File: src/rtl/i2c_pkg.sv
// Shared types and constants for the I2C target block.
package i2c_pkg;

    localparam int unsigned I2C_BYTE_BITS = 8;
    localparam int unsigned I2C_ADDR_W    = 7;
    localparam int unsigned I2C_CNT_W     = 3;

    localparam logic I2C_ACK  = 1'b0;
    localparam logic I2C_NACK = 1'b1;

    localparam logic [I2C_CNT_W-1:0] I2C_BIT_MSB = I2C_CNT_W'(I2C_BYTE_BITS - 1);

    typedef enum logic [2:0] {
        IDLE,
        ADDR,
        ADDR_ACK,
        WRITE,
        WRITE_ACK,
        READ,
        READ_ACK,
        IGNORE
    } i2c_state_e;

    // Address byte accepted: 7-bit match, and reads only when the read path exists.
    function automatic logic addr_match(input logic [I2C_BYTE_BITS-1:0] addr_byte,
                                        input logic [I2C_ADDR_W-1:0]    dev,
                                        input logic                     read_en);
        return (addr_byte[I2C_BYTE_BITS-1:1] == dev) && (read_en || !addr_byte[0]);
    endfunction

endpackage

File: src/rtl/i2c_target_if.sv
// Bus and byte-stream signals between the I2C target and its surroundings.
interface i2c_target_if;
    import i2c_pkg::*;

    logic                     scl_i;
    logic                     sda_i;
    logic                     sda_oe;
    logic [I2C_BYTE_BITS-1:0] rx_data;
    logic                     rx_valid;
    logic                     rx_first;
    logic [I2C_BYTE_BITS-1:0] tx_data;
    logic                     tx_req;
    logic                     busy;

    modport slave (
        input  scl_i, sda_i, tx_data,
        output sda_oe, rx_data, rx_valid, rx_first, tx_req, busy
    );

    modport master (
        output scl_i, sda_i, tx_data,
        input  sda_oe, rx_data, rx_valid, rx_first, tx_req, busy
    );

endinterface

File: src/rtl/i2c_bus_sync.sv
// Synchronizes raw SCL/SDA and derives SCL edge strobes plus START/STOP conditions.
module i2c_bus_sync (
    input  logic clk,
    input  logic reset,
    input  logic scl_raw,
    input  logic sda_raw,
    output logic sda,
    output logic scl_rise_c,
    output logic scl_fall_c,
    output logic start_c,
    output logic stop_c
);

    logic [1:0] scl_sync;
    logic [1:0] sda_sync;
    logic       scl_q;

    // Idle bus level is high, so everything resets to 1.
    always_ff @(posedge clk) begin
        if (reset) begin
            scl_sync <= 2'b11;
            sda_sync <= 2'b11;
            scl_q    <= 1'b1;
            sda      <= 1'b1;
        end else begin
            scl_sync <= {scl_sync[0], scl_raw};
            sda_sync <= {sda_sync[0], sda_raw};
            scl_q    <= scl_sync[1];
            sda      <= sda_sync[1];
        end
    end

    assign scl_rise_c = scl_sync[1] & ~scl_q;
    assign scl_fall_c = ~scl_sync[1] & scl_q;
    assign start_c    = scl_sync[1] & scl_q & sda & ~sda_sync[1];
    assign stop_c     = scl_sync[1] & scl_q & ~sda & sda_sync[1];

endmodule

File: src/rtl/i2c_target.sv
// I2C target: address match, write bytes out on rx_*, read bytes in via tx_*.
// Define I2C_TARGET_READ_EN to build the read path (READ/READ_ACK, tx_req).
module i2c_target
    import i2c_pkg::*;
#(
    parameter logic [I2C_ADDR_W-1:0] DEV_ADDR = 7'h50
) (
    input  logic         clk,
    input  logic         reset,
    i2c_target_if.slave  bus
);

`ifdef I2C_TARGET_READ_EN
    localparam logic READ_EN = 1'b1;
`else
    localparam logic READ_EN = 1'b0;
    logic unused_tx;
    assign unused_tx = ^bus.tx_data;
`endif

    logic sda, scl_rise_c, scl_fall_c, start_c, stop_c;

    i2c_bus_sync u_sync (
        .clk        (clk),
        .reset      (reset),
        .scl_raw    (bus.scl_i),
        .sda_raw    (bus.sda_i),
        .sda        (sda),
        .scl_rise_c (scl_rise_c),
        .scl_fall_c (scl_fall_c),
        .start_c    (start_c),
        .stop_c     (stop_c)
    );

    i2c_state_e               state, state_n;
    logic [I2C_CNT_W-1:0]     bit_cnt, bit_cnt_n;
    logic [I2C_BYTE_BITS-1:0] shreg, shreg_n, tx_shreg, tx_shreg_n;
    logic [I2C_BYTE_BITS-1:0] rx_data_q, rx_data_n;
    logic [I2C_BYTE_BITS-1:0] shift_in;
    logic armed, armed_n, rw, rw_n, first_pend, first_n;
    logic sda_oe_q, sda_oe_n, busy_q, busy_n;
    logic rx_valid_q, rx_valid_n, rx_first_q, rx_first_n, tx_req_q, tx_req_n;

    assign shift_in = {shreg[I2C_BYTE_BITS-2:0], sda};

    always_ff @(posedge clk) begin
        if (reset) begin
            state      <= IDLE;
            bit_cnt    <= I2C_BIT_MSB;
            shreg      <= '0;
            tx_shreg   <= '0;
            rx_data_q  <= '0;
            armed      <= 1'b0;
            rw         <= 1'b0;
            first_pend <= 1'b0;
            sda_oe_q   <= 1'b0;
            busy_q     <= 1'b0;
            rx_valid_q <= 1'b0;
            rx_first_q <= 1'b0;
            tx_req_q   <= 1'b0;
        end else begin
            state      <= state_n;
            bit_cnt    <= bit_cnt_n;
            shreg      <= shreg_n;
            tx_shreg   <= tx_shreg_n;
            rx_data_q  <= rx_data_n;
            armed      <= armed_n;
            rw         <= rw_n;
            first_pend <= first_n;
            sda_oe_q   <= sda_oe_n;
            busy_q     <= busy_n;
            rx_valid_q <= rx_valid_n;
            rx_first_q <= rx_first_n;
            tx_req_q   <= tx_req_n;
        end
    end

    // armed: the 8th bit (or the master's ACK) has been sampled; the next SCL fall ends the slot.
    always_comb begin
        state_n    = state;
        bit_cnt_n  = bit_cnt;
        shreg_n    = shreg;
        tx_shreg_n = tx_shreg;
        rx_data_n  = rx_data_q;
        armed_n    = armed;
        rw_n       = rw;
        first_n    = first_pend;
        sda_oe_n   = sda_oe_q;
        busy_n     = busy_q;
        rx_valid_n = 1'b0;
        rx_first_n = 1'b0;
        tx_req_n   = 1'b0;

        if (stop_c) begin
            state_n  = IDLE;
            sda_oe_n = 1'b0;
            busy_n   = 1'b0;
            armed_n  = 1'b0;
        end else if (start_c) begin
            state_n   = ADDR;
            bit_cnt_n = I2C_BIT_MSB;
            sda_oe_n  = 1'b0;
            busy_n    = 1'b0;
            armed_n   = 1'b0;
        end else begin
            case (state)
                ADDR: begin
                    if (scl_rise_c) begin
                        shreg_n = shift_in;
                        if (bit_cnt == '0) armed_n = 1'b1;
                        else               bit_cnt_n = bit_cnt - I2C_CNT_W'(1);
                    end else if (scl_fall_c && armed) begin
                        armed_n   = 1'b0;
                        bit_cnt_n = I2C_BIT_MSB;
                        if (addr_match(shreg, DEV_ADDR, READ_EN)) begin
                            state_n  = ADDR_ACK;
                            sda_oe_n = 1'b1;
                            busy_n   = 1'b1;
                            rw_n     = shreg[0];
                            first_n  = 1'b1;
                        end else begin
                            state_n = IGNORE;
                        end
                    end
                end
                ADDR_ACK: begin
                    if (scl_fall_c) begin
                        sda_oe_n  = 1'b0;
                        bit_cnt_n = I2C_BIT_MSB;
`ifdef I2C_TARGET_READ_EN
                        if (rw) begin
                            state_n  = READ;
                            tx_req_n = 1'b1;
                        end else begin
                            state_n = WRITE;
                        end
`else
                        state_n = WRITE;
`endif
                    end
                end
                WRITE: begin
                    if (scl_rise_c) begin
                        shreg_n = shift_in;
                        if (bit_cnt == '0) begin
                            armed_n    = 1'b1;
                            rx_data_n  = shift_in;
                            rx_valid_n = 1'b1;
                            rx_first_n = first_pend;
                            first_n    = 1'b0;
                        end else begin
                            bit_cnt_n = bit_cnt - I2C_CNT_W'(1);
                        end
                    end else if (scl_fall_c && armed) begin
                        armed_n  = 1'b0;
                        state_n  = WRITE_ACK;
                        sda_oe_n = 1'b1;
                    end
                end
                WRITE_ACK: begin
                    if (scl_fall_c) begin
                        state_n   = WRITE;
                        sda_oe_n  = 1'b0;
                        bit_cnt_n = I2C_BIT_MSB;
                    end
                end
`ifdef I2C_TARGET_READ_EN
                READ: begin
                    // The first bit is driven in the tx_req cycle, while SCL is still low.
                    if (tx_req_q) begin
                        tx_shreg_n = bus.tx_data;
                        sda_oe_n   = ~bus.tx_data[I2C_BYTE_BITS-1];
                    end else if (scl_fall_c) begin
                        if (bit_cnt == '0) begin
                            state_n  = READ_ACK;
                            sda_oe_n = 1'b0;
                        end else begin
                            bit_cnt_n  = bit_cnt - I2C_CNT_W'(1);
                            tx_shreg_n = {tx_shreg[I2C_BYTE_BITS-2:0], 1'b0};
                            sda_oe_n   = ~tx_shreg[I2C_BYTE_BITS-2];
                        end
                    end
                end
                READ_ACK: begin
                    if (scl_rise_c) begin
                        if (sda == I2C_NACK) begin
                            state_n = IGNORE;
                            busy_n  = 1'b0;
                        end else begin
                            armed_n = 1'b1;
                        end
                    end else if (scl_fall_c && armed) begin
                        armed_n   = 1'b0;
                        state_n   = READ;
                        bit_cnt_n = I2C_BIT_MSB;
                        tx_req_n  = 1'b1;
                    end
                end
`endif
                default: ;
            endcase
        end
    end

    assign bus.sda_oe   = sda_oe_q;
    assign bus.busy     = busy_q;
    assign bus.rx_data  = rx_data_q;
    assign bus.rx_valid = rx_valid_q;
    assign bus.rx_first = rx_first_q;
    assign bus.tx_req   = tx_req_q;

endmodule

File: src/flat_wrapper.sv
// flat-port wrapper written by rule: the top's interface ports become plain ports
module i2c_target_flat import i2c_pkg::*;
#(
    parameter logic [I2C_ADDR_W-1:0] DEV_ADDR = 7'h50
)
  (clk, reset, bus_scl_i, bus_sda_i, bus_tx_data, bus_sda_oe, bus_rx_data, bus_rx_valid, bus_rx_first, bus_tx_req, bus_busy);
  i2c_target_if bus_i ();
  input  logic clk;
  input  logic reset;
  input wire logic [$bits(bus_i.scl_i)-1:0] bus_scl_i;
  input wire logic [$bits(bus_i.sda_i)-1:0] bus_sda_i;
  input wire logic [$bits(bus_i.tx_data)-1:0] bus_tx_data;
  output wire logic [$bits(bus_i.sda_oe)-1:0] bus_sda_oe;
  output wire logic [$bits(bus_i.rx_data)-1:0] bus_rx_data;
  output wire logic [$bits(bus_i.rx_valid)-1:0] bus_rx_valid;
  output wire logic [$bits(bus_i.rx_first)-1:0] bus_rx_first;
  output wire logic [$bits(bus_i.tx_req)-1:0] bus_tx_req;
  output wire logic [$bits(bus_i.busy)-1:0] bus_busy;
  assign bus_i.scl_i = bus_scl_i;
  assign bus_i.sda_i = bus_sda_i;
  assign bus_i.tx_data = bus_tx_data;
  assign bus_sda_oe = bus_i.sda_oe;
  assign bus_rx_data = bus_i.rx_data;
  assign bus_rx_valid = bus_i.rx_valid;
  assign bus_rx_first = bus_i.rx_first;
  assign bus_tx_req = bus_i.tx_req;
  assign bus_busy = bus_i.busy;
  i2c_target #(.DEV_ADDR(DEV_ADDR)) u_core (.clk(clk), .reset(reset), .bus(bus_i));
endmodule
File: config.mk
export PLATFORM = asap7
export DESIGN_NAME = i2c_target_flat
export DESIGN_NICKNAME = d
export VERILOG_FILES = /design/src/rtl/i2c_pkg.sv /design/src/rtl/i2c_target_if.sv /design/src/rtl/i2c_bus_sync.sv /design/src/rtl/i2c_target.sv /design/src/flat_wrapper.sv
export SDC_FILE = /design/constraint.sdc
export NUM_CORES = 1
export LEC_CHECK = 0
export BUFFER_PORTS_ARGS = -buffer_cell BUFx2_ASAP7_75t_R
export CELL_PAD_IN_SITES_DETAIL_PLACEMENT = 0
export CELL_PAD_IN_SITES_GLOBAL_PLACEMENT = 1
export CORE_ASPECT_RATIO = 0.8
export CORE_MARGIN = 0.5
export CORE_UTILIZATION = 45
export CORNER = WC
export CTS_BUF_LIST = BUFx4_ASAP7_75t_R BUFx8_ASAP7_75t_R BUFx16f_ASAP7_75t_R
export CTS_CLUSTER_DIAMETER = 20
export CTS_CLUSTER_SIZE = 30
export DETAILED_ROUTE_END_ITERATION = 16
export PLACE_DENSITY_LB_ADDON = 0.1
export SYNTH_ARGS = -nofsm -noshare
export SYNTH_HDL_FRONTEND = slang
export SYNTH_SLANG_ARGS = --single-unit
File: constraint.sdc
# times in ps, capacitances in fF
create_clock -name clk -period 460 [get_ports clk]
set_input_delay 46 -clock clk [delete_from_list [all_inputs] [get_ports clk]]
set_output_delay 46 -clock clk [all_outputs]
set_load 10 [all_outputs]
==> results of run 1 <==
[registers in the layout, indices dropped and copies added (netlist names)]
register / cells
u_core.bus.busy: 1
u_core.bit_cnt: 3
u_core.u_sync.scl_q: 1
u_core.first_pend: 1
u_core.state: 3
u_core.u_sync.sda: 1
u_core.u_sync.scl_sync: 2
u_core.bus.rx_data: 8
u_core.bus.sda_oe: 1
u_core.bus.rx_valid: 1
u_core.shreg: 8
u_core.armed: 1
u_core.bus.rx_first: 1
u_core.u_sync.sda_sync: 2
[cells in the mapped netlist, drive strengths merged]
cell type / n
DFFHQN: 34
INV: 34
BUF: 28
NAND2: 24
OA211: 20
AND3: 7
OA21: 7
OR3: 6
AO21: 5
OR2: 5
OR4: 5
AND2: 4
NAND3: 3
AND4: 2
AND5: 2
AOI21: 2
AOI221: 2
AO221: 1
AOI211: 1
NOR2: 1
OAI21: 1
TIELO: 1
XNOR2: 1
[metrics by stage]
| stage | hold slack (ps) | setup slack (ps) |
|---|---|---|
| after floorplan | 56.8 | 85.8 |
| after global placement | 68.1 | 74.1 |
| after detailed placement | 68.8 | 74.8 |
| after CTS | 4.88 | 72.6 |
| after global routing | 4.62 | 54.1 |
| final | 5.12 | 70.0 |
[critical path, stage by stage (launching register included)]
cell and delay [ps]:
DFFHQNx1 130, INVx2 36, OR4x1 66, BUFx2 67
NAND2x1 27, OA211x2 42
[kinds of logic (layout without fill, tap and decap cells)]
family                    after synthesis  after routing  synth area share (%)
and+or+nand+nor                        59             59                  24.3
buffers and inverters                  62             61                  16.4
xor gates and xnor gates                1              1                 0.647
DFF                                    34             34                  40.0
AOI/OAI and AO/OA                      39             39                  18.4
other                                   1              1                 0.177
[worst paths after layout]
check / from / depth (start not counted) / to / slack [ps]
hold reg to reg: u_core.u_sync.scl_sync[0] / 1 / u_core.u_sync.scl_sync[1] / 69
setup / recovery: u_core.state[2] / 5 / u_core.shreg[2] / 70
setup reg to reg: u_core.state[2] / 5 / u_core.shreg[2] / 70
hold / removal: reset / 3 / u_core.bus.rx_first / 5
[power groups by stage]
stage | logic (W) | clock network [W] | registers [W]
global route | 0.00000652 | 0.0000495 | 0.0000706
CTS | 0.00000623 | 0.0000472 | 0.0000706
global placement | 0.00000595 | 0 | 0.0000732
finish | 0.00000622 | 0.0000466 | 0.0000706
floorplan | 0.00000549 | 0 | 0.0000730
detailed placement | 0.00000601 | 0 | 0.0000732
[area by class of cell]
class	count	area, µm²	area share [%]
clock inverters	1	0.0583	0.225
flip-flops and latches	34	9.91	38.3
tie cells	1	0.0437	0.169
multi-input cells	99	10.7	41.5
inverters	34	1.53	5.92
well taps	48	1.40	5.41
repair buffers	19	1.39	5.36
clock buffers	7	0.787	3.04
[layer usage]
layer | global-route usage (%) | up-vias
M6 | 0 | 0
M4 | 2.86 | 7
M2 | 16.4 | 744
M7 | 0 | -
M1 | - | 620
M3 | 10.8 | 48
M5 | 1.83 | 0
==> impl_metrics.tcl, run 1 <==
set metrics [dict create \
    status "finished clean" \
    crit_path_end_kind "register" \
    worstSetupStartpointType "register" \
    vias 1419 \
    syn_nets 208 \
    clock-sinks 34 \
    rsz0062_at_grt "no" \
    first_iter_violations 12 \
    p_leak_nw 339 \
    placed_area_um2 24.9 \
    synth-seq-cells 34 \
    viasPerCell 5.84 \
    final_cell_area_um2 25.9 \
    yosysTopAreaCell "DFFHQNx1" \
    coreArea_um2 53.2 \
    top_layer "M5" \
    clk_pin_slew_worst_paths_ps 31 \
    cts.repair.resized 0 \
    m3WireLength_um 142 \
    required_ps 518 \
    drc 0 \
    ir_drop_mv 1.19 \
    intPower_w 0.0000964 \
    critPathMaxFanout 16 \
    htree_levels 2 \
    antenna_cells 0 \
    max_freq_mhz 2560 \
    clockBufferDepth 2 \
    mostFrequentLayoutCells "DFFHQNx1, INVx1, NAND2x1" \
    cts-root-buf "BUFx4" \
    synth_warnings 1 \
    cts_post_setup_buffers_inserted 0 \
    io_pins 25 \
    syn-cell-area_um2 24.8 \
    rows 24 \
    synth_top_area_share_pct 40.0 \
    fin_skew_ps 4.73 \
    tightest_slew_ps 137 \
    grt_pass1_wl_um 585 \
    die_w_um 9.30 \
    grt_pass1_vias 1374 \
    netlist_top_cells_area "DFFHQNx1, OA211x2, NAND2x1" \
    powerDensity_nw_per_um2 4770 \
    final_common_cell "DFFHQNx1" \
    first_pass_iters 4 \
    cp.arrival_ps 448 \
    cts_tree "done" \
    place.port_buffers 15 \
    final_nets 206 \
    clk_latency_ps 78 \
    seq_area_frac_synth_pct 40.0 \
    synth.distinct_cells 30 \
    dp_hpwl_um 242 \
    grt_max_degree 26 \
    die_area_um2 71.0 \
    min_path_type "in2reg" \
    syn2layout_area_growth_pct 4.42 \
    setup_viol 0 \
    netSwitchingFraction_pct 21.6 \
    wl_per_cell_um 1.40 \
    post_synth.cell_area_avg_um2 0.126 \
    final_core_util_pct 48.6 \
    slew_violations 0 \
    overflow 0 \
    p_sw_w 0.0000266 \
    cts_buffers 5 \
    post-route-period-util_pct 84.8 \
    antenna_left 0 \
    clockPowerShare_pct 37.7 \
    post-place-cells 233 \
    layout.cells.non_filler 243 \
    slew_headroom_pct 57.3 \
    wl_um 340 \
    period_needed_ps 390 \
    crit_type "reg2reg" \
    wl_m4_um 21 \
    gp_congestion 0.514 \
    finalPower_w 0.000123 \
    hold_violations 0 \
    synthCells 196 \
    grt.total_usage_pct 6.51 \
    setup-tns-final_ps 0 \
    n_fill_cell 300 \
    cts_hold_buffers 2 \
    layout-drive-gt1-share_pct 35.9 \
    initial_utilization_pct 46.6 \
    power_frac_comb_pct 5.0 \
    wl_m2_um 171 \
    cap_violations 0 \
    seqPwrFrac_pct 57.2 \
    die_y_um 7.64 \
]
Note: power is estimated with default switching activity, not from simulation.
==> run 2, diff against run 1 <==
- CORE_UTILIZATION: 45 -> 41
- clock period: 460 -> 319 ps (I/O delays scaled with it)
==> impl_metrics.tcl, run 2 (same netlist as run 1, synthesis figures left out) <==
set metrics [dict create \
    layout-drive-gt1-share_pct 50.2 \
    crit_path_end_kind "register" \
    intPower_w 0.000138 \
    grt.total_usage_pct 7.18 \
    coreArea_um2 58.3 \
    clk_pin_slew_worst_paths_ps 32 \
    period_needed_ps 346 \
    wl_um 406 \
    violations "setup timing" \
    cts_buffers 5 \
    dp_hpwl_um 305 \
    setup.worst_path.start "u_core.u_sync.scl_sync[1]" \
    max_freq_mhz 2890 \
    overflow 0 \
    hold_violations 0 \
    power_frac_comb_pct 7.2 \
    holdWs_ps 12.9 \
    grt_pass1_vias 1543 \
    cp.arrival_ps 407 \
    min_path_type "in2reg" \
    layout.cells.non_filler 289 \
    place.port_buffers 15 \
    grt_max_degree 13 \
    final_nets 250 \
    wl_per_cell_um 1.40 \
    p_sw_w 0.0000399 \
    cts-root-buf "BUFx4" \
    hp-start "reset" \
    initial_utilization_pct 42.5 \
    grt_pass1_wl_um 672 \
    drc 0 \
    vias 1646 \
    rows 25 \
    gp_congestion 0.540 \
    syn2layout_area_growth_pct 20.5 \
    htree_levels 2 \
    first_pass_iters 2 \
    die_w_um 9.69 \
    cap_violations 0 \
    antenna_cells 0 \
    tightest_slew_ps 96.4 \
    worstSetupStartpointType "register" \
    rsz0062_at_grt "yes" \
    clockPowerShare_pct 36.0 \
    ir_drop_mv 1.46 \
    die_y_um 7.95 \
    setup_viol 28 \
    clock-sinks 34 \
    p_leak_nw 443 \
    final_common_cell "BUFx2" \
    first_iter_violations 20 \
    fin_skew_ps 5.49 \
    status "finished with violations" \
    io_pins 25 \
    post-route-period-util_pct 109 \
    critPathMaxFanout 12 \
    die_area_um2 77.1 \
    viasPerCell 5.70 \
    post-place-cells 273 \
    crit_type "reg2reg" \
    netSwitchingFraction_pct 22.4 \
    clockBufferDepth 2 \
    worst_slack_ps -27.1 \
    clk_latency_ps 79 \
    slew_violations 0 \
    cts_tree "done" \
    mostFrequentLayoutCells "BUFx2, DFFHQNx1, INVx1" \
    slew_headroom_pct 69.9 \
    seqPwrFrac_pct 56.8 \
    antenna_left 0 \
    required_ps 380 \
    setup-tns-final_ps -470 \
    reg2reg_from "u_core.u_sync.scl_sync[1]" \
    powerDensity_nw_per_um2 5970 \
]
[run 2: cell types whose count changed in the layout (fill, tap and decap cells not counted), sizes merged]
cell and delta:
BUF +44
[run 2: critical path, cell delays in order (launching register included)]
cell and delay [ps]:
DFFHQNx1 110, INVx2 31, AND5x2 72, NAND3x2 42, OR3x1 53, INVx1 14
[run 2: layout make-up]
cell class                      count  area, µm²
Tap cell                           50       1.46
Sequential cell                    34       9.91
Inverter                           34       1.59
Fill cell                         318       28.5
Clock buffer                        7      0.714
Tie cell                            1     0.0437
Multi-Input combinational cell     99       11.1
Timing Repair Buffer               63       5.02
Clock inverter                      1     0.0729
[run 2: through the flow]
| step | setup WS [ps] | power [W] | cell area [µm²] | utilization [%] |
|---|---|---|---|---|
| after detailed placement | -32.0 | 0.000117 | 28.2 | 48.3 |
| after floorplan | -45.8 | 0.000113 | 25.3 | - |
| after CTS | -24.9 | 0.000180 | 29.7 | 51.0 |
| final | -27.1 | 0.000178 | 29.9 | 51.2 |
| after global placement | -30.2 | 0.000116 | 28.2 | 48.3 |
| after global routing | -37.2 | 0.000184 | 29.9 | 51.2 |
[run 2: routing by layer]
layer,global-route usage [%],share of wire [%],up-vias,routed length [µm]
M6,0,0,0,0
M4,2.98,6.2,11,25
M1,-,-,708,-
M5,2.69,2.0,0,8
M2,16.5,49,878,197
M7,0,0,-,0
M3,12.9,43,49,175
[run 2: path summary, 6_finish.rpt]
| check | depth (start not counted) | slack (ps) | end |
|---|---|---|---|
| hold reg to reg | 1 | 68 | u_core.u_sync.sda_sync[1] |
| setup reg to reg | 5 | -27 | u_core.bus.rx_first |
| setup / recovery | 5 | -27 | u_core.bus.rx_first |
| hold / removal | 4 | 13 | u_core.bus.rx_first |
[run 2: power groups by stage]
stage	clock [W]	sequential (W)	combinational (W)
after global routing	0.0000688	0.000101	0.0000135
after global placement	0	0.000105	0.0000112
final	0.0000641	0.000101	0.0000129
after CTS	0.0000658	0.000101	0.0000129
after floorplan	0	0.000105	0.00000813
after detailed placement	0	0.000105	0.0000115
[run 2: repair_timing]
| action | 4_1_cts | 5_1_grt |
|---|---|---|
| gates resized for setup | 5 | 2 |
| endpoints found under the setup margin | 28 | 28 |
| hold endpoints to repair | 4 | 0 |
| pin swaps | 14 | 5 |
| setup buffers | 3 | 0 |
| hold buffers | 5 | 0 |
